Note: the PDK is modified. The flow below ran on IHP SG13G2 with a modified .lib file, in which the cells' delays, pin capacitances and power were randomly rescaled. The results are therefore not those of the original IHP SG13G2. The other PDK files (.lef, .gds, wire RC) are unchanged.

## src/rtl/avst_fifo_reader_if.sv

```systemverilog
// avst_fifo_reader_if: FIFO read port and Avalon-ST source bundle for the FIFO drain engine.
interface avst_fifo_reader_if #(
    parameter int DATA_WIDTH = 32,
    parameter int CNT_WIDTH  = 16
);
    // FIFO read side (CLK0 domain)
    logic [DATA_WIDTH-1:0] fifo_q;
    logic                  fifo_empty;
    logic                  fifo_deq;

    // Avalon-ST source
    logic [DATA_WIDTH-3:0] out_data;
    logic                  out_sop;
    logic                  out_eop;
    logic                  out_valid;
    logic                  out_ready;

    // Status
    logic                  err_orphan;
    logic                  err_trunc;
    logic [CNT_WIDTH-1:0]  pkt_cnt;

    // The drain engine.
    modport master (
        input  fifo_q, fifo_empty, out_ready,
        output fifo_deq, out_data, out_sop, out_eop, out_valid,
               err_orphan, err_trunc, pkt_cnt
    );

    // FIFO plus downstream sink.
    modport slave (
        output fifo_q, fifo_empty, out_ready,
        input  fifo_deq, out_data, out_sop, out_eop, out_valid,
               err_orphan, err_trunc, pkt_cnt
    );
endinterface

```

## src/rtl/avst_fifo_reader.sv

```systemverilog
// avst_fifo_reader: drains a BRAM dual-clock FIFO (one-cycle read latency) into an
// Avalon-ST source through a 2-entry buffer, filtering packet framing from the
// in-band SOP/EOP flags and counting packets delivered to the sink.
module avst_fifo_reader #(
    parameter int DATA_WIDTH = 32,
    parameter int CNT_WIDTH  = 16
) (
    input logic                CLK,
    input logic                RST,
    avst_fifo_reader_if.master bus
);
    localparam logic [0:0] IDLE   = 1'b0;
    localparam logic [0:0] IN_PKT = 1'b1;

    logic [0:0]            state;
    logic [1:0]            occ;
    logic                  inflight;
    logic [DATA_WIDTH-1:0] ent0;
    logic [DATA_WIDTH-1:0] ent1;

    logic [DATA_WIDTH-1:0] word;
    logic                  w_sop;
    logic                  w_eop;
    logic                  push;
    logic                  handshake;
    logic [1:0]            committed;

    // Landing-word decode, handshake and pop decision; buffer slots plus words
    // in flight never exceed two, and a same-cycle sink handshake frees a slot.
    always_comb begin
        word          = bus.fifo_q;
        w_sop         = word[DATA_WIDTH-1];
        w_eop         = word[DATA_WIDTH-2];
        push          = inflight && ((state == IN_PKT) || w_sop);
        handshake     = (occ != 2'd0) && bus.out_ready;
        committed     = occ + {1'b0, inflight};
        bus.fifo_deq  = !RST && !bus.fifo_empty && ((committed < 2'd2) || handshake);
        bus.out_valid = (occ != 2'd0);
        bus.out_data  = ent0[DATA_WIDTH-3:0];
        bus.out_sop   = ent0[DATA_WIDTH-1];
        bus.out_eop   = ent0[DATA_WIDTH-2];
    end

    // A pop this cycle means fifo_q carries a word next cycle.
    always_ff @(posedge CLK) begin
        if (RST) begin
            inflight <= 1'b0;
        end else begin
            inflight <= bus.fifo_deq;
        end
    end

    // Framing filter on each landing word; error pulses align with the buffer write.
    always_ff @(posedge CLK) begin
        if (RST) begin
            state          <= IDLE;
            bus.err_orphan <= 1'b0;
            bus.err_trunc  <= 1'b0;
        end else begin
            bus.err_orphan <= inflight && (state == IDLE) && !w_sop;
            bus.err_trunc  <= inflight && (state == IN_PKT) && w_sop;
            if (push) begin
                state <= w_eop ? IDLE : IN_PKT;
            end
        end
    end

    // Shift-structured 2-entry buffer: ent0 is always the head presented to the sink.
    always_ff @(posedge CLK) begin
        if (RST) begin
            occ  <= 2'd0;
            ent0 <= '0;
            ent1 <= '0;
        end else begin
            case ({handshake, push})
                2'b01: begin
                    if (occ == 2'd0) begin
                        ent0 <= word;
                    end else begin
                        ent1 <= word;
                    end
                    occ <= occ + 2'd1;
                end
                2'b10: begin
                    ent0 <= ent1;
                    occ  <= occ - 2'd1;
                end
                2'b11: begin
                    if (occ == 2'd2) begin
                        ent0 <= ent1;
                        ent1 <= word;
                    end else begin
                        ent0 <= word;
                    end
                end
                default: begin
                end
            endcase
        end
    end

    // Packet counter advances on every EOP beat the sink accepts; wraps silently.
    always_ff @(posedge CLK) begin
        if (RST) begin
            bus.pkt_cnt <= '0;
        end else if (handshake && ent0[DATA_WIDTH-2]) begin
            bus.pkt_cnt <= bus.pkt_cnt + {{(CNT_WIDTH-1){1'b0}}, 1'b1};
        end
    end
endmodule

```

## src/flat_wrapper.sv

```systemverilog
// flat-port wrapper written by rule: the top's interface ports become plain ports
module avst_fifo_reader_flat 
#(
    parameter int DATA_WIDTH = 32,
    parameter int CNT_WIDTH  = 16
)
  (CLK, RST, bus_fifo_q, bus_fifo_empty, bus_out_ready, bus_fifo_deq, bus_out_data, bus_out_sop, bus_out_eop, bus_out_valid, bus_err_orphan, bus_err_trunc, bus_pkt_cnt);
  avst_fifo_reader_if #(.DATA_WIDTH(DATA_WIDTH), .CNT_WIDTH(CNT_WIDTH)) bus_i ();
  input logic CLK;
  input logic RST;
  input wire logic [$bits(bus_i.fifo_q)-1:0] bus_fifo_q;
  input wire logic [$bits(bus_i.fifo_empty)-1:0] bus_fifo_empty;
  input wire logic [$bits(bus_i.out_ready)-1:0] bus_out_ready;
  output wire logic [$bits(bus_i.fifo_deq)-1:0] bus_fifo_deq;
  output wire logic [$bits(bus_i.out_data)-1:0] bus_out_data;
  output wire logic [$bits(bus_i.out_sop)-1:0] bus_out_sop;
  output wire logic [$bits(bus_i.out_eop)-1:0] bus_out_eop;
  output wire logic [$bits(bus_i.out_valid)-1:0] bus_out_valid;
  output wire logic [$bits(bus_i.err_orphan)-1:0] bus_err_orphan;
  output wire logic [$bits(bus_i.err_trunc)-1:0] bus_err_trunc;
  output wire logic [$bits(bus_i.pkt_cnt)-1:0] bus_pkt_cnt;
  assign bus_i.fifo_q = bus_fifo_q;
  assign bus_i.fifo_empty = bus_fifo_empty;
  assign bus_i.out_ready = bus_out_ready;
  assign bus_fifo_deq = bus_i.fifo_deq;
  assign bus_out_data = bus_i.out_data;
  assign bus_out_sop = bus_i.out_sop;
  assign bus_out_eop = bus_i.out_eop;
  assign bus_out_valid = bus_i.out_valid;
  assign bus_err_orphan = bus_i.err_orphan;
  assign bus_err_trunc = bus_i.err_trunc;
  assign bus_pkt_cnt = bus_i.pkt_cnt;
  avst_fifo_reader #(.DATA_WIDTH(DATA_WIDTH), .CNT_WIDTH(CNT_WIDTH)) u_core (.CLK(CLK), .RST(RST), .bus(bus_i));
endmodule
```

## config.mk

```make
export PLATFORM = ihp-sg13g2
export DESIGN_NAME = avst_fifo_reader_flat
export DESIGN_NICKNAME = d
export VERILOG_FILES = /design/src/rtl/avst_fifo_reader_if.sv /design/src/rtl/avst_fifo_reader.sv /design/src/flat_wrapper.sv
export SDC_FILE = /design/constraint.sdc
export NUM_CORES = 1
export LEC_CHECK = 0
export BUFFER_PORTS_ARGS = -buffer_cell sg13g2_buf_2
export CAP_MARGIN = 20
export CORE_MARGIN = 24
export CORE_UTILIZATION = 45
export DETAILED_ROUTE_END_ITERATION = 10
export GPL_TIMING_DRIVEN = 1
export LIB_FILES = /design/modified/sg13g2_stdcell_typ_1p20V_25C.lib
export PLACE_DENSITY = 0.68
export SYNTH_ARGS = -nofsm -noshare
export SYNTH_HDL_FRONTEND = slang
export SYNTH_SLANG_ARGS = --single-unit
```

## constraint.sdc

```tcl
create_clock -name CLK -period 1.62 [get_ports CLK]
set_input_delay 0.162 -clock CLK [delete_from_list [all_inputs] [get_ports CLK]]
set_output_delay 0.162 -clock CLK [all_outputs]
set_load 0.02 [all_outputs]
```

## ihp-sg13g2_excerpts/config.mk

```make
# From ihp-sg13g2/config.mk (excerpt)
# The design's config.mk overrides what is set with ?=.
export DONT_USE_CELLS += \
sg13g2_lgcp_1 \
sg13g2_sighold \
sg13g2_slgcp_1 \
sg13g2_dfrbp_2
export IO_PLACER_V ?= Metal2
export IO_PLACER_H ?= Metal3
export MIN_ROUTING_LAYER    ?= Metal2
export MAX_ROUTING_LAYER    ?= Metal5
```

## ihp-sg13g2_excerpts/tech.lef

```lef
# From ihp-sg13g2/lef/sg13g2_tech.lef (excerpt)
LAYER Metal2
  TYPE ROUTING ;
  DIRECTION VERTICAL ;
  PITCH 0.48 ;
  WIDTH 0.20 ;
END Metal2
LAYER Metal3
  TYPE ROUTING ;
  DIRECTION HORIZONTAL ;
  PITCH 0.42 ;
  WIDTH 0.20 ;
END Metal3
LAYER Metal4
  TYPE ROUTING ;
  DIRECTION VERTICAL ;
  PITCH 0.48 ;
  WIDTH 0.20 ;
END Metal4
LAYER Metal5
  TYPE ROUTING ;
  DIRECTION HORIZONTAL ;
  PITCH 0.42 ;
  WIDTH 0.20 ;
END Metal5
# From ihp-sg13g2/lef/sg13g2_stdcell.lef (excerpt)
SITE CoreSite
  CLASS CORE ;
  SIZE 0.48 BY 3.78 ;
END CoreSite
```

## ihp-sg13g2_excerpts/setRC.tcl

```tcl
# From ihp-sg13g2/setRC.tcl (excerpt)
# kohm/um and pF/um, for estimates until the routed wires are extracted.
set_layer_rc -layer Metal2 -resistance 2.53519E-03 -capacitance 1.69121E-04
set_layer_rc -layer Metal3 -resistance 1.54329E-03 -capacitance 1.82832E-04
set_layer_rc -layer Metal4 -resistance 6.31424E-04 -capacitance 1.66454E-04
set_layer_rc -layer Metal5 -resistance 6.84051E-04 -capacitance 8.57431E-05
set_wire_rc -signal -resistance 2.07259E-03 -capacitance 1.73072E-04
set_wire_rc -clock -resistance 2.48603E-03 -capacitance 1.44812E-04
```

## ihp-sg13g2_excerpts/modified/cells.lib

```liberty
/* Modified .lib (not the original IHP SG13G2 values) */
/* An excerpt, not the whole library; the values are the modified ones that the flow read. It holds,
   for a selection of cell families, the type with the most total area after synthesis (run 1). Some
   cells of the worst setup path after synthesis (run 1) are included. Some of that path's arcs have
   their delay table, with only the index points near the path's slews and loads. Of an arc's
   conditions, only those that set its delay on the path are kept. Further tables are examples, with
   their first few index points only. Everything else is left out. */
/* /design/modified/sg13g2_stdcell_typ_1p20V_25C.lib (modified) */
library (sg13g2_stdcell_typ_1p20V_25C) {
  delay_model : table_lookup;
  capacitive_load_unit (1,pf);
  leakage_power_unit : "1pW";
  time_unit : "1ns";
  voltage_unit : "1V";
  nom_voltage : 1.2;
  power_lut_template (POWER_7x7ds1) {
    variable_1 : input_transition_time;
    variable_2 : total_output_net_capacitance;
  }
  lu_table_template (TIMING_DELAY_7x7ds1) {
    variable_1 : input_net_transition;
    variable_2 : total_output_net_capacitance;
  }
  power_lut_template (passive_POWER_7x1ds1) {
    variable_1 : input_transition_time;
  }
  cell (sg13g2_a21oi_1) {
    area : 9.072;
    cell_leakage_power : 60.6728;
    pin (Y) {
      direction : "output";
      function : "!((A1*A2)+B1)";
      internal_power () {
        related_pin : "B1";
        rise_power (POWER_7x7ds1) {
          index_1 ("0.0186, 0.0966");
          index_2 ("0.001, 0.0234, 0.039");
          values ( \
            "0.00213864, 0.00256534, 0.00252598", \
            "0.00208195, 0.00232801, 0.00237381" \
          );
        }
      }
    }
    pin (A1) {
      direction : "input";
      capacitance : 0.00349615;
    }
    pin (A2) {
      direction : "input";
      capacitance : 0.00353741;
    }
    pin (B1) {
      direction : "input";
      capacitance : 0.00333882;
    }
  }
  cell (sg13g2_a221oi_1) {
    area : 14.5152;
    pin (Y) {
      direction : "output";
      function : "!((A1*A2)+(B1*B2)+C1)";
      timing () {
        related_pin : "B2";
        timing_sense : negative_unate;
        timing_type : combinational;
        when : "(A1 * !A2 * B1 * !C1)";
        cell_rise (TIMING_DELAY_7x7ds1) {
          index_1 ("0.0186, 0.0966");
          index_2 ("0.001, 0.0234");
          values ( \
            "0.141684, 0.405108", \
            "0.179872, 0.445619" \
          );
        }
      }
    }
    pin (A1) {
      direction : "input";
      capacitance : 0.0034412;
    }
    pin (A2) {
      direction : "input";
      capacitance : 0.00348287;
    }
    pin (B1) {
      direction : "input";
      capacitance : 0.00339245;
    }
    pin (B2) {
      direction : "input";
      capacitance : 0.00350388;
    }
    pin (C1) {
      direction : "input";
      capacitance : 0.00331284;
    }
  }
  cell (sg13g2_and4_1) {
    area : 14.5152;
    cell_leakage_power : 120.008;
    pin (X) {
      direction : "output";
      function : "(A*B*C*D)";
      timing () {
        related_pin : "A";
        timing_sense : positive_unate;
        timing_type : combinational;
        cell_rise (TIMING_DELAY_7x7ds1) {
          index_1 ("0.0186, 0.0966, 0.174");
          index_2 ("0.001, 0.0234");
          values ( \
            "0.0898886, 0.155354", \
            "0.113649, 0.179656", \
            "0.133056, 0.199787" \
          );
        }
      }
    }
    pin (A) {
      direction : "input";
      capacitance : 0.00293851;
    }
    pin (B) {
      direction : "input";
      capacitance : 0.00309478;
    }
    pin (C) {
      direction : "input";
      capacitance : 0.00308908;
    }
    pin (D) {
      direction : "input";
      capacitance : 0.00309895;
    }
  }
  cell (sg13g2_buf_8) {
    area : 23.5872;
    cell_leakage_power : 353.272;
    pin (X) {
      direction : "output";
      function : "A";
      timing () {
        related_pin : "A";
        timing_sense : positive_unate;
        timing_type : combinational;
        cell_rise (TIMING_DELAY_7x7ds1) {
          index_1 ("0.0186, 0.0966");
          index_2 ("0.001, 0.1872");
          values ( \
            "0.0826882, 0.190492", \
            "0.138644, 0.248189" \
          );
        }
      }
    }
    pin (A) {
      direction : "input";
      capacitance : 0.00813749;
    }
  }
  cell (sg13g2_dfrbpq_1) {
    area : 48.9888;
    cell_leakage_power : 439.044;
    pin (Q) {
      direction : "output";
      function : "IQ";
      timing () {
        related_pin : "CLK";
        timing_sense : non_unate;
        timing_type : rising_edge;
        cell_fall (TIMING_DELAY_7x7ds1) {
          index_1 ("0.0186, 0.0966, 0.174");
          index_2 ("0.001, 0.0234, 0.039");
          values ( \
            "0.185142, 0.250942, 0.292477", \
            "0.230273, 0.296224, 0.337924", \
            "0.260612, 0.326528, 0.368183" \
          );
        }
      }
    }
    pin (CLK) {
      direction : "input";
      capacitance : 0.0026312;
      internal_power () {
        rise_power (passive_POWER_7x1ds1) {
          index_1 ("0.0186, 0.0966");
          values ( \
            "0.00662808, 0.0063963" \
          );
        }
      }
    }
    pin (D) {
      direction : "input";
      capacitance : 0.00134864;
    }
    pin (RESET_B) {
      direction : "input";
      capacitance : 0.00483233;
    }
    ff (IQ,IQN) {
      clear : "RESET_B'";
      clocked_on : "CLK";
      next_state : "D";
    }
  }
  cell (sg13g2_inv_1) {
    area : 5.4432;
    cell_leakage_power : 35.9118;
    pin (Y) {
      direction : "output";
      function : "!(A)";
      timing () {
        related_pin : "A";
        timing_sense : negative_unate;
        timing_type : combinational;
        cell_rise (TIMING_DELAY_7x7ds1) {
          index_1 ("0.0186, 0.0966, 0.174");
          index_2 ("0.001, 0.0234");
          values ( \
            "0.0277623, 0.114611", \
            "0.0537751, 0.171962", \
            "0.0667701, 0.217391" \
          );
        }
      }
    }
    pin (A) {
      direction : "input";
      capacitance : 0.0026954;
    }
  }
  cell (sg13g2_mux2_1) {
    area : 18.144;
    cell_leakage_power : 100.999;
    pin (X) {
      direction : "output";
      function : "(!S*A0)+(S*A1)";
      timing () {
        related_pin : "S";
        timing_sense : negative_unate;
        timing_type : combinational;
        when : "(A0 * !A1)";
        cell_rise (TIMING_DELAY_7x7ds1) {
          index_1 ("0.0186, 0.0966");
          index_2 ("0.001, 0.0234");
          values ( \
            "0.0993833, 0.158931", \
            "0.128022, 0.18766" \
          );
        }
      }
    }
    pin (A0) {
      direction : "input";
      capacitance : 0.00330885;
    }
    pin (A1) {
      direction : "input";
      capacitance : 0.00343269;
    }
    pin (S) {
      direction : "input";
      capacitance : 0.00600987;
    }
  }
  cell (sg13g2_nand2_1) {
    area : 7.2576;
    cell_leakage_power : 43.8726;
    pin (Y) {
      direction : "output";
      function : "!(A*B)";
      timing () {
        related_pin : "A";
        timing_sense : negative_unate;
        timing_type : combinational;
        cell_rise (TIMING_DELAY_7x7ds1) {
          index_1 ("0.0186, 0.0966, 0.174");
          index_2 ("0.001, 0.0234");
          values ( \
            "0.0190831, 0.0729627", \
            "0.0367127, 0.108791", \
            "0.0455106, 0.137179" \
          );
        }
      }
      internal_power () {
        related_pin : "B";
        rise_power (POWER_7x7ds1) {
          index_1 ("0.0186, 0.0966, 0.174");
          index_2 ("0.001, 0.0234, 0.039");
          values ( \
            "0.00182224, 0.00196007, 0.00193701", \
            "0.00167973, 0.0018329, 0.00183776", \
            "0.00178841, 0.00177529, 0.00180996" \
          );
        }
      }
    }
    pin (A) {
      direction : "input";
      capacitance : 0.00331882;
    }
    pin (B) {
      direction : "input";
      capacitance : 0.00342484;
    }
  }
  cell (sg13g2_nor2_1) {
    area : 7.2576;
    cell_leakage_power : 75.4604;
    pin (Y) {
      direction : "output";
      function : "!(A+B)";
      timing () {
        related_pin : "A";
        timing_sense : negative_unate;
        timing_type : combinational;
        cell_rise (TIMING_DELAY_7x7ds1) {
          index_1 ("0.0186, 0.0966");
          index_2 ("0.001, 0.0234");
          values ( \
            "0.0406895, 0.167729", \
            "0.0636423, 0.197919" \
          );
        }
      }
    }
    pin (A) {
      direction : "input";
      capacitance : 0.00328393;
    }
    pin (B) {
      direction : "input";
      capacitance : 0.00315258;
    }
  }
  cell (sg13g2_o21ai_1) {
    area : 9.072;
    cell_leakage_power : 98.7792;
    pin (Y) {
      direction : "output";
      function : "!((A1+A2)*B1)";
      timing () {
        related_pin : "A1";
        timing_sense : negative_unate;
        timing_type : combinational;
        cell_rise (TIMING_DELAY_7x7ds1) {
          index_1 ("0.0186, 0.0966, 0.174");
          index_2 ("0.001, 0.0234, 0.039");
          values ( \
            "0.0594889, 0.199028, 0.294576", \
            "0.08486, 0.227868, 0.323668", \
            "0.101357, 0.252551, 0.348701" \
          );
        }
      }
    }
    pin (A1) {
      direction : "input";
      capacitance : 0.00421444;
    }
    pin (A2) {
      direction : "input";
      capacitance : 0.00417575;
    }
    pin (B1) {
      direction : "input";
      capacitance : 0.00401204;
    }
  }
  cell (sg13g2_or2_2) {
    area : 10.8864;
    pin (X) {
      direction : "output";
      function : "(A+B)";
      timing () {
        related_pin : "A";
        timing_sense : positive_unate;
        timing_type : combinational;
        cell_fall (TIMING_DELAY_7x7ds1) {
          index_1 ("0.0186, 0.0966");
          index_2 ("0.001, 0.0468");
          values ( \
            "0.104895, 0.173146", \
            "0.131566, 0.200271" \
          );
        }
      }
    }
    pin (A) {
      direction : "input";
      capacitance : 0.00223504;
    }
    pin (B) {
      direction : "input";
      capacitance : 0.0020781;
    }
  }
  cell (sg13g2_or4_1) {
    area : 14.5152;
    cell_leakage_power : 83.153;
    pin (X) {
      direction : "output";
      function : "(A+B+C+D)";
    }
    pin (A) {
      direction : "input";
      capacitance : 0.00235494;
    }
    pin (B) {
      direction : "input";
      capacitance : 0.00227241;
    }
    pin (C) {
      direction : "input";
      capacitance : 0.00224259;
    }
    pin (D) {
      direction : "input";
      capacitance : 0.00216788;
    }
  }
  cell (sg13g2_tiehi) {
    area : 7.2576;
    cell_leakage_power : 27.8717;
    pin (L_HI) {
      direction : "output";
      function : "1";
    }
  }
  cell (sg13g2_xnor2_1) {
    area : 14.5152;
    cell_leakage_power : 111.017;
    pin (Y) {
      direction : "output";
      function : "!(A^B)";
      timing () {
        related_pin : "A";
        timing_sense : non_unate;
        timing_type : combinational;
        cell_rise (TIMING_DELAY_7x7ds1) {
          index_1 ("0.0186, 0.0966, 0.174");
          index_2 ("0.001, 0.0234");
          values ( \
            "0.0728908, 0.249796", \
            "0.109797, 0.292901", \
            "0.132723, 0.330132" \
          );
        }
      }
    }
    pin (A) {
      direction : "input";
      capacitance : 0.00708346;
    }
    pin (B) {
      direction : "input";
      capacitance : 0.00641127;
    }
  }
}
```

Results with the modified .lib:
Word-level counts from Yosys, hierarchy flattened

Cells that the tools add are included.

$add $sub $neg: 4
Equal/unequal tests: 7
Div/mod/pow operators: 0
Mux-type cells: 8
Bitwise logic cells: 1
Reduce and logical (&&, ||, !) cells: 21
$lt $le $gt $ge: 1
$mul: 0
Shift-type cells: 0

Operators with widths:

| operator                | number |
|---|---|
| $mux W32                | 4 |
| $pmux W32 S3            | 1 |
| $pmux W32 S2            | 1 |
| $add A16 B1 Y16 const B | 1 |
| $logic_and A1 B1 Y1     | 9 |
| $eq A2 B2 Y1 const B    | 3 |
| $reduce_bool A2 Y1      | 3 |
| $ne A2 B1 Y1 const B    | 2 |
| $pmux W2 S2             | 1 |
| $logic_not A1 Y1        | 3 |
| $reduce_and A3 Y1       | 1 |
| $reduce_bool A3 Y1      | 1 |
| $add A2 B1 Y2           | 1 |
| $add A2 B1 Y2 const B   | 1 |
| $eq A2 B1 Y1 const B    | 1 |
| $logic_not A2 Y1        | 1 |
| $logic_or A1 B1 Y1      | 2 |
| $lt A2 B2 Y1 const B    | 1 |
| $ne A2 B2 Y1 const B    | 1 |
| $reduce_and A2 Y1       | 1 |
| $sub A2 B1 Y2 const B   | 1 |
| $mux W1                 | 1 |
| $not A1 Y1              | 1 |

Memory bits (read-only): 0
Memories: 0
Logic and storage cells: 50
Bits in registers: 86
Output and inout port bits: 52
Bits in writable memories: 0
Latch bits: 0

Depth between registers and ports, before layout

Gate-level depths: netlist (run 1).

Word-level depth: 5
Depth in mapped cells: 8
Depth with buffers taken out: 4

Worst setup path before layout (run 1)

Ideal clock, no wire load.

Path type: register -> register
Start: reg u_core.occ[1]
End: reg u_core.ent0[10]
Clock period less this slack: 1.363 ns
Buffers on the path: 4
Required time: 1.443 ns
Stages on the path, launching flop included: 9
Path slack: 0.257 ns
Data arrival time: 1.186 ns
Path through: dfrbpq_1 buf_8 or2_2 buf_8 mux2_1 buf_8 buf_8 a21oi_1 a221oi_1

Longest elaborated chain between the ends: 5
Elaborated cells on any way between the ends: 12
Those cells by class: eq/ne (5); mux (2); reduce/logical (5)

RTL lines:

| what                                                         | line                   | text |
|---|---|---|
| start: declaration                                           | avst_fifo_reader.sv:16 | `logic [1:0] occ;` |
| start signal: assignment                                     | avst_fifo_reader.sv:82 | `occ <= occ + 2'd1;` |
| start signal: assignment                                     | avst_fifo_reader.sv:86 | `occ <= occ - 2'd1;` |
| $reduce_bool A2 Y1 (*)                                       | n/a                    |  |
| net bus_out_valid                                            | flat_wrapper.sv:18     | `output wire logic [$bits(bus_i.out_valid)-1:0] bus_out_valid;` |
| $logic_and A1 B1 Y1 (*)                                      | avst_fifo_reader.sv:35 | `handshake = (occ != 2'd0) && bus.out_ready;` |
| $eq A2 B1 Y1 or $eq A2 B2 Y1 (tied branches)                 | avst_fifo_reader.sv:75 | `case ({handshake, push})` |
| $ne A2 B1 Y1 (no line) or $reduce_bool A3 Y1 (tied branches) | n/a                    |  |
| $reduce_and A2 Y1 (no line)                                  | n/a                    |  |
| end signal: assignment                                       | avst_fifo_reader.sv:78 | `ent0 <= word;` |
| end signal: assignment                                       | avst_fifo_reader.sv:85 | `ent0 <= ent1;` |
| end signal: assignment                                       | avst_fifo_reader.sv:90 | `ent0 <= ent1;` |
| end: declaration                                             | avst_fifo_reader.sv:18 | `logic [DATA_WIDTH-1:0] ent0;` |

The timed path passes the listed nets; every way through them passes the cells marked *.
A chain may end at the register's enable or synchronous reset.

Worst setup path in the final report (run 1)

Start: reg u_core.occ[1]
End: out bus_fifo_deq

Longest elaborated chain between the ends: 4
Elaborated cells on any way between the ends: 6
Those cells by class: add/sub (1); order compare (1); reduce/logical (4)

RTL lines:

| what                                                | line                                           | text |
|---|---|---|
| $add A2 B1 Y2 or $reduce_bool A2 Y1 (tied branches) | avst_fifo_reader.sv:36, avst_fifo_reader.sv:35 |  |
| $lt A2 B2 Y1 or $logic_and A1 B1 Y1 (tied branches) | avst_fifo_reader.sv:37, avst_fifo_reader.sv:35 |  |
| $logic_or A1 B1 Y1 (*)                              | avst_fifo_reader.sv:37                         | `bus.fifo_deq = !RST && !bus.fifo_empty && ((committed < 2'd2) \|\| handshake);` |
| $logic_and A1 B1 Y1 (*)                             | avst_fifo_reader.sv:37                         |  |
| end: declaration                                    | flat_wrapper.sv:14                             | `output wire logic [$bits(bus_i.fifo_deq)-1:0] bus_fifo_deq;` |

Mark *: on every way between the ends. The rest lies on a longest branch, timed or not.

The excerpt's cells in the synthesized netlist (run 1)

Instances and area:

| cell                          | number | area (µm²) |
|---|---|---|
| dfrbpq_1                      | 86     | 4213.0 |
| nand2_1                       | 106    | 769.3 |
| a21oi_1                       | 73     | 662.3 |
| a221oi_1                      | 32     | 464.5 |
| buf_8                         | 18     | 424.6 |
| inv_1                         | 39     | 212.3 |
| nor2_1                        | 17     | 123.4 |
| mux2_1                        | 6      | 108.9 |
| o21ai_1                       | 8      | 72.6 |
| xnor2_1                       | 4      | 58.1 |
| and4_1                        | 3      | 43.5 |
| or4_1                         | 2      | 29.0 |
| or2_2                         | 1      | 10.9 |
| tiehi                         | 1      | 7.3 |
| types not in the excerpt (15) | 60     | 578.8 |
| all cells                     | 456    | 7778.3 |

Worst setup path after synthesis (run 1), arc by arc

Ideal clock, no wire load.

Path type: register -> register
Clock arrival at the launching flip-flop: 0.0000 ns

Arcs:

| cell     | arc      | edges        | input slew (ns) | fanout | output load (pF) | arc delay (ns) | output arrival (ns) |
|---|---|---|---|---|---|---|---|
| dfrbpq_1 | CLK -> Q | rise -> fall | 0.0000          | 1      | 0.0080           | 0.1949         | 0.1949 |
| buf_8    | A -> X   | fall -> fall | 0.0415          | 7      | 0.0258           | 0.1224         | 0.3174 |
| or2_2    | A -> X   | fall -> fall | 0.0384          | 1      | 0.0080           | 0.1221         | 0.4395 |
| buf_8    | A -> X   | fall -> fall | 0.0354          | 7      | 0.0423           | 0.1267         | 0.5662 |
| mux2_1   | S -> X   | fall -> rise | 0.0470          | 1      | 0.0083           | 0.1292         | 0.6954 |
| buf_8    | A -> X   | rise -> rise | 0.0454          | 10     | 0.0633           | 0.1382         | 0.8336 |
| buf_8    | A -> X   | rise -> rise | 0.0673          | 10     | 0.0344           | 0.1372         | 0.9707 |
| a21oi_1  | B1 -> Y  | rise -> fall | 0.0482          | 1      | 0.0034           | 0.0491         | 1.0198 |
| a221oi_1 | B2 -> Y  | fall -> rise | 0.0602          | 1      | 0.0013           | 0.1661         | 1.1859 |

Data arrival time: 1.1859 ns
Required time: 1.4432 ns
Path slack: 0.2573 ns

Results with the modified .lib:
==> results of run 1 <==
==> where the power goes <==
group / internal (mW) / total (mW) / switching [mW]
Clock: 0.670 / 1.21 / 0.543
Sequential: 1.76 / 1.78 / 0.0210
Combinational: 0.145 / 0.349 / 0.204
Total: 2.58 / 3.34 / 0.768
==> routing by layer <==
metal   vias up  global-route usage (%)
Metal1     2026                       -
Metal5        -                       0
Metal3       45                    9.51
Metal2     1613                    17.8
Metal4        2                       0
==> registers in the layout, summed over array words and instances (netlist names) <==
| name | count |
|---|---|
| u_core.bus.err_orphan | 1 |
| u_core.bus.err_trunc | 1 |
| u_core.bus.pkt_cnt | 16 |
| u_core.ent0 | 32 |
| u_core.ent1 | 32 |
| u_core.inflight | 1 |
| u_core.occ | 2 |
| u_core.state | 1 |
==> how the worst min path moves through the flow <==
stage	startpoint	endpoint	cells after the start
floorplan	bus_fifo_empty	u_core.inflight	1
global placement	bus_fifo_empty	u_core.inflight	2
detailed placement	bus_fifo_empty	u_core.inflight	2
CTS	bus_out_ready	u_core.inflight	4
global route	bus_out_ready	u_core.ent0[31]	4
finish	RST	u_core.ent1[28]	3
==> worst register-to-register path: cells and delay by family (launching register included) <==
kind	cells	stage delay, ns
buf+inv	2	0.39
flops	1	0.26
simple gates	1	0.16
compound gates	3	0.50
==> cells in the mapped netlist, types with 2 or more instances <==
cell type	instances	share of area, %
dfrbpq_1	86	54
nand3_1	5	0.58
nor2b_1	6	0.70
a21oi_1	73	8.5
or3_1	2	0.33
xor2_1	3	0.56
buf_2	10	1.2
buf_8	18	5.5
inv_1	39	2.7
and4_1	3	0.56
buf_1	11	1.0
nor2_1	17	1.6
a221oi_1	32	6.0
nor4_1	4	0.56
or4_1	2	0.37
nand4_1	4	0.56
mux2_1	6	1.4
xnor2_1	4	0.75
nor3_1	7	0.82
o21ai_1	8	0.93
nand2_1	106	9.9
and2_1	3	0.35
==> area by class of cell <==
class | count | area, µm² | area share (%)
clock buffer | 17 | 392 | 3.85
tie | 86 | 624 | 6.13
sequential | 86 | 4220 | 41.5
multi-input combinational | 291 | 2760 | 27.1
clock inverter | 10 | 54.4 | 0.535
inverter | 39 | 212 | 2.09
timing repair buffer | 179 | 1910 | 18.8
==> stage by stage <==
| stage | cells | setup slack [ns] | util [%] |
|---|---|---|---|
| 2_1_floorplan | 541 | 0.257 | - |
| 3_3_place_gp | 643 | 0.0914 | 54.0 |
| 3_5_place_dp | 643 | 0.0128 | 54.0 |
| 4_1_cts | 705 | 0.0219 | 60.2 |
| 5_1_grt | 708 | 0.000262 | 60.4 |
| 6_report | 708 | 0.106 | 60.4 |
==> repair_timing <==
item,in CTS,in global routing
hold buffers,35,0
pin swaps,0,1
resized for setup,3,8
hold endpoints to repair,68,0
setup buffers,0,3
endpoints found under the setup margin,1,11
==> cell families after synthesis <==
kind of cell              count (synthesis)  synth area share, %
DFF                                      86                 54.2
other                                     1               0.0933
and+or+nand+nor                         163                 16.9
xor gates and xnor gates                  7                 1.31
AOI/OAI and AO/OA                       115                 15.8
muxes                                     6                 1.40
buffers and inverters                    78                 10.4
==> reports/metrics.cfg, run 1 <==
[logic_synthesis]
synthCells=456
ys_types=29
avgSynthCellArea_um2=17.1
synth_flop_cell=dfrbpq_1
synthesis.area_um2=7780
yosysSeqAreaShare_pct=54.2
yosys_warnings=1
synth-seq-cells=86

[setup_path]
arrival_ns=1.35
rrSetupSlack_ns=0.13
startpoint_type=flop
critPathSlowestCell=dfrbpq_2
critical_path_depth=5
reg2reg_depth=6
worst-path-buf-inv=2
critical-path-max-stage-delay_ns=0.25
endpoint_kind=output pin
cp_cell_sequence=buf_8, xnor2_1, nor2_1, nor3_2, buf_2
timing.rr.end=u_core.ent0[14]
worstSetupPathType=flop to output pin
r2r_start=u_core.state
critPathLaunch=u_core.occ[1]
required_ns=1.46
cp_max_fo=5
cp-endpoint=bus_fifo_deq
cp_top_family=buffers and inverters

[cells_and_area]
layout_common_cells=106 x nand2_1, 97 x buf_2, 86 x tiehi
nets=736
n_fill_cell=914
mostFrequentLayoutCell=nand2_1
syn_to_final_growth_pct=30.8
drive_gt1_share_pct=18.4
antenna_cells=0
final_area_um2=10200

[global_routing]
track_usage_pct=6.58
grt_pass1_vias=3865
grt_pass1_wl_um=24200
grt_max_degree=17
grt-ovfl-total=0
antenna_found_initial=0

[cts]
clk_latency_ns=0.51
cts_buffers=17
cts_tree=built
root_buffer=buf_4
clockBufferDepth=2
cts_htree_levels=4
clock_sink_count=86
clkTransAtPathRegs_ns=0.06

[drt]
viasPerCell=5.21
wl_metal2_um=8990
num_vias=3686
metal3_length_um=6170
drt_first_pass_iters=5
wl_per_cell_um=21.6
wl_metal4_um=158
ant_nets=0
wl_um=15300
highest_layer=Metal5
drt_iter0_drc=161
drc=0

[timing]
fin_crit_ns=1.51
fin_setup_tns_ns=0
worst_pin_slew_ns=0.271
fin_worst_hold_slack_ns=0.136
drv_fanout=1
maxSlewHeadroom_pct=89.2
fin_skew_ns=0.00395
drv_slew=0
min_period_over_period_pct=93.4
hold_violations=0
max_freq_mhz=661
rsz0062_at_grt=no
setup_violations=0

[status]
failed_checks=max-fanout violations
status=complete, but fails checks

[floorplan]
initial_core_util_pct=46.2
tap_cells=0
boundaryPins=88
die_area_um2=32200
fp.coreArea_um2=16800
die_y_um=179
die_x_um=179
rows=34

[placement]
portBuffers=87
post_dp_cell_area_um2=9100
hpwl_um=11900
gp_congestion=0.499

[hold_path]
min_path_type=input port to flop

[power]
p_leak_nw=246
total_power_mw=3.34
p_per_area_nw_per_um2=329
ir_drop_uv=9140

[job]
maxCapViolCount=0

No activity file was read; power rests on OpenSTA's default activity.
==> run 2, diff against run 1 <==
Settings changed: BUFFER_PORTS_ARGS -buffer_cell sg13g2_buf_2 to not set, CAP_MARGIN 20 to not set, DONT_BUFFER_PORTS set to 1, PLACE_DENSITY 0.68 to 0.64.
Results with the modified .lib:
==> reports/metrics.cfg, run 2 (synthesis results as in run 1) <==
[status]
failed_checks=max-fanout violations
status=complete, but fails checks

[global_routing]
grt.busiest_layer=Metal2
antenna_found_initial=0  ; unchanged
grt_use_metal4_pct=0  ; unchanged
grt_pass1_vias=3597  ; -6.9%
grt_pass1_wl_um=23100  ; -4.3%
grt-ovfl-total=0  ; unchanged
grt_max_degree=93  ; +76
use_metal2_pct=15.9  ; -1.9 points
grtUsagemetal3_pct=10.1  ; +0.58 points
track_usage_pct=6.33  ; -0.25 points

[drt]
wl_per_cell_um=23.6  ; +8.8%
num_vias=3486  ; -5.4%
wl_um=14800  ; -3.5%
ant_nets=0  ; unchanged
wl_metal2_um=8120  ; -9.6%
wl_metal4_um=149  ; -5.7%
metal3_length_um=6520  ; +5.6%
drt_iter0_drc=117  ; -27%
drt_first_pass_iters=4  ; -1
viasPerCell=5.55  ; +6.6%
drc=0  ; unchanged

[floorplan]
die_area_um2=32200  ; unchanged
die_y_um=179  ; unchanged
boundaryPins=88  ; unchanged
initial_core_util_pct=46.2  ; unchanged
die_x_um=179  ; unchanged
fp.coreArea_um2=16800  ; unchanged
tap_cells=0  ; unchanged
rows=34  ; unchanged

[placement]
post_dp_cell_area_um2=8280  ; -8.9%
hpwl_um=10700  ; -11%
gp_congestion=0.488  ; -2.3%
portBuffers=0  ; -100%

[setup_path]
arrival_ns=1.34  ; about the same
startpoint_type=flop
endpoint_kind=output pin
required_ns=1.46  ; about the same
worstSetupPathType=flop to output pin
cp_max_fo=5  ; unchanged

[timing]
setup_violations=0  ; unchanged
fin_crit_ns=1.50  ; -0.0152 ns
max_freq_mhz=667  ; +1.0%
hold_violations=0  ; unchanged
worst_pin_slew_ns=0.336  ; +0.0650 ns
rsz0062_at_grt=no
min_period_over_period_pct=92.5  ; -0.94 points
fin_setup_tns_ns=0  ; unchanged
maxSlewHeadroom_pct=86.6  ; -2.6 points
drv_slew=0  ; unchanged
fin_skew_ns=0.00631  ; +0.00236 ns
drv_fanout=2  ; +1

[cells_and_area]
final_util_pct=57.3  ; -3.1 points
mostFrequentLayoutCell=nand2_1
nets=656  ; -11%
layout_common_cells=106 x nand2_1, 86 x tiehi, 83 x dfrbpq_1
antenna_cells=0  ; unchanged
n_fill_cell=910  ; -0.44%
final-seq-area_um2=4220  ; unchanged
final_area_um2=9660  ; -5.1%
syn_to_final_growth_pct=24.1
drive_gt1_share_pct=7.01  ; -11 points
multi_input_area_um2=2760  ; about the same
reg_top3=u_core.ent0: 32 flops, u_core.ent1: 32 flops, u_core.bus.pkt_cnt: 16 flops

[power]
p_leak_nw=261  ; +6.0%
ir_drop_uv=22100  ; +140%
p_per_area_nw_per_um2=340  ; +3.6%

[cts]
cts_buffers=17  ; unchanged
cts_htree_levels=4  ; unchanged
clockBufferDepth=2  ; unchanged
root_buffer=buf_4
clkTransAtPathRegs_ns=0.06  ; about the same
cts_tree=built
clk_latency_ns=0.50  ; about the same
clock_sink_count=86  ; unchanged

[hold_path]
min_path_type=input port to flop

[job]
maxCapViolCount=0  ; unchanged

[run 2: cell count changes in the layout (fill, tap and decap cells not counted), sizes merged]
cell | previous run | this run
buf | 161 | 66
dlygate4sd3 | 35 | 50
[run 2: layer usage]
metal | part of all wire (%) | vias up
Metal1 | - | 1869
Metal2 | 55 | 1592
Metal3 | 44 | 25
Metal4 | 1.0 | 0
Metal5 | 0 | -
[run 2: worst paths after layout]
| path | start | end | slack, ns | cells past startpoint |
|---|---|---|---|---|
| max | u_core.occ[1] | bus_fifo_deq | 0.12 | 4 |
| min | bus_out_ready | u_core.ent1[1] | 0.04 | 4 |
| max reg2reg | u_core.bus.pkt_cnt[0] | u_core.bus.pkt_cnt[0] | 0.13 | 4 |
| min reg2reg | u_core.ent1[12] | u_core.ent1[12] | 0.37 | 2 |
[run 2: power breakdown]
part	internal, mW	switching, mW
clock	0.668	0.539
combinational	0.112	0.142
sequential	1.76	0.0638
total	2.54	0.745
[run 2: cell type report]
| cell class | count | share of cell area, % |
|---|---|---|
| inverter | 39 | 2.20 |
| sequential | 86 | 43.7 |
| timing repair buffer | 99 | 14.4 |
| multi-input combinational | 291 | 28.6 |
| clock inverter | 10 | 0.564 |
| tie | 86 | 6.46 |
| clock buffer | 17 | 4.06 |
[run 2: what timing repair did]
item | 4_1_cts | 5_1_grt
resized for setup | 1 | 8
endpoints found under the setup margin | 1 | 41
hold buffers | 42 | 10
hold endpoints to repair | 86 | 76
setup buffers | 0 | 5
pin swaps | 0 | 0
[run 2: stage by stage]
step	hold WS [ns]	std cells	setup WS, ns	power [mW]
floorplan	0.226	541	0.257	2.00
global placement	0.228	545	0.133	2.01
detailed placement	0.229	545	0.0741	2.02
CTS	-0.260	614	0.0384	3.29
global route	0.0141	628	0.00267	3.44
finish	0.0386	628	0.121	3.29
[run 2: worst max-delay path: stages (launching register included)]
cell      delay (ns)
dfrbpq_1        0.25
buf_2           0.18
xnor2_1         0.16
nor2_1          0.08
nor3_2          0.16
==> run 3, diff against run 2 <==
Settings changed: CTS_BUF_LIST set to sg13g2_buf_16, PLACE_DENSITY 0.64 to 0.6.
Results with the modified .lib:
==> reports/metrics.cfg, run 3 (synthesis results as in run 1) <==
[global_routing]
grt_pass1_vias=3415  ; -5.1%
grt-ovfl-total=0  ; unchanged
antenna_found_initial=0  ; unchanged
track_usage_pct=6.28  ; -0.044 points
grt_pass1_wl_um=22800  ; -1.7%
grt_max_degree=93  ; unchanged

[setup_path]
worstSetupPathType=flop to flop
cp_max_fo=5  ; unchanged
startpoint_type=flop
required_ns=1.80  ; +0.34 ns
arrival_ns=1.72  ; +0.38 ns
endpoint_kind=flop

[cts]
root_buffer=buf_16
cts_buffers=17  ; unchanged
clk_latency_ns=0.33  ; -0.17 ns
cts_tree=built
clkTransAtPathRegs_ns=0.04  ; -0.02 ns
clockBufferDepth=2  ; unchanged
cts_htree_levels=4  ; unchanged
clock_sink_count=86  ; unchanged

[floorplan]
rows=34  ; unchanged
die_y_um=179  ; unchanged
boundaryPins=88  ; unchanged
tap_cells=0  ; unchanged
initial_core_util_pct=46.2  ; unchanged
fp.coreArea_um2=16800  ; unchanged
die_area_um2=32200  ; unchanged
die_x_um=179  ; unchanged

[cells_and_area]
antenna_cells=0  ; unchanged
syn_to_final_growth_pct=26.7
mostFrequentLayoutCell=nand2_1
drive_gt1_share_pct=6.50  ; -0.50 points
layout_common_cells=106 x nand2_1, 86 x dfrbpq_1, 86 x tiehi
reg_top3=u_core.ent0: 32 flops, u_core.ent1: 32 flops, u_core.bus.pkt_cnt: 16 flops
final_util_pct=58.5  ; +1.2 points
nets=643  ; -2.0%

[drt]
num_vias=3373  ; -3.2%
viasPerCell=5.48  ; -1.2%
wl_metal2_um=8040  ; -1.0%
drc=0  ; unchanged
drt_first_pass_iters=4  ; unchanged
ant_nets=0  ; unchanged
wl_metal4_um=52  ; -65%
wl_um=14700  ; -0.64%
drt_iter0_drc=164  ; +40%
metal3_length_um=6600  ; +1.3%
highest_layer=Metal4
wl_per_cell_um=23.9  ; +1.5%

[timing]
worst_pin_slew_ns=0.330  ; -0.00618 ns
min_period_over_period_pct=95.0  ; +2.5 points
fin_worst_hold_slack_ns=-0.0973  ; -0.136 ns
max_freq_mhz=650  ; -2.6%
fin_skew_ns=0.00536  ; -0.000958 ns
hold_violations=78  ; +78
drv_slew=0  ; unchanged
maxSlewHeadroom_pct=86.9  ; +0.25 points
fin_crit_ns=1.54  ; +0.0406 ns
drv_fanout=1  ; -1
fin_setup_tns_ns=0  ; unchanged
setup_violations=0  ; unchanged

[power]
p_per_area_nw_per_um2=411  ; +21%
p_leak_nw=260  ; -0.50%
ir_drop_uv=9410  ; -57%

[placement]
portBuffers=0  ; unchanged
hpwl_um=10800  ; +0.97%
gp_congestion=0.487  ; -0.21%

[job]
maxCapViolCount=0  ; unchanged

[status]
status=complete, but fails checks
failed_checks=negative hold slack, max-fanout violations

[hold_path]
min_path_type=input port to flop

## run 3: cell count changes in the layout (fill, tap and decap cells not counted), sizes merged
cell / before / now
dlygate4sd3: 50 / 40
buf: 66 / 63
## run 3: repair_timing
| item | CTS | global route |
|---|---|---|
| endpoints found under the setup margin | 0 | 20 |
| hold buffers | 33 | 7 |
| endpoints found under the hold margin | 81 | 35 |
| resized for setup | 0 | 4 |
| setup buffers | 0 | 2 |
## run 3: cell type report
cell class,instances,area [µm²]
clock inverters,10,54.4
inverters,39,212
repair buffers,86,1220
fillers,891,6990
flip-flops and latches,86,4210
multi-input cells,291,2750
tie cells,86,624
clock buffers,17,771
## run 3: metal layers
metal / track usage (%) / up-vias
Metal1: - / 1843
Metal2: 15.6 / 1511
Metal3: 10.1 / 19
Metal4: 0 / 0
Metal5: 0 / -
## run 3: report_power, final
part	switching [mW]	internal, mW
logic	0.122	0.105
registers	0.0634	1.77
clock network	0.662	1.33
total	0.847	3.20
## run 3: critical path, cell delays in order (launching register included)
cell           delay, ns
dfrbpq_1            0.27
o21ai_1             0.09
buf_2               0.17
nand2_1             0.05
a21oi_1             0.09
nor4_1              0.14
dlygate4sd3_1       0.58
## run 3: final timing paths
check	cells past startpoint	to	start	slack (ns)
setup / recovery	6	u_core.occ[1]	u_core.inflight	0.08
hold / removal	1	u_core.bus.pkt_cnt[4]	RST	-0.1
setup reg to reg	6	u_core.occ[1]	u_core.inflight	0.08
hold reg to reg	2	u_core.ent1[17]	u_core.ent1[17]	0.36
## run 3: per-stage QoR
step / setup WS, ns / cells / area [µm²] / hold WS, ns / power [mW]
5_1_grt: -0.000000999 / 615 / 9850 / -0.0868 / 4.22
4_1_cts: 0.0457 / 606 / 9700 / -0.0898 / 4.09
3_5_place_dp: 0.0805 / 546 / 8340 / 0.229 / 2.03
6_report: 0.0808 / 615 / 9850 / -0.0973 / 4.05
2_1_floorplan: 0.257 / 541 / 8400 / 0.226 / 2.00
3_3_place_gp: 0.116 / 546 / 8340 / 0.230 / 2.02
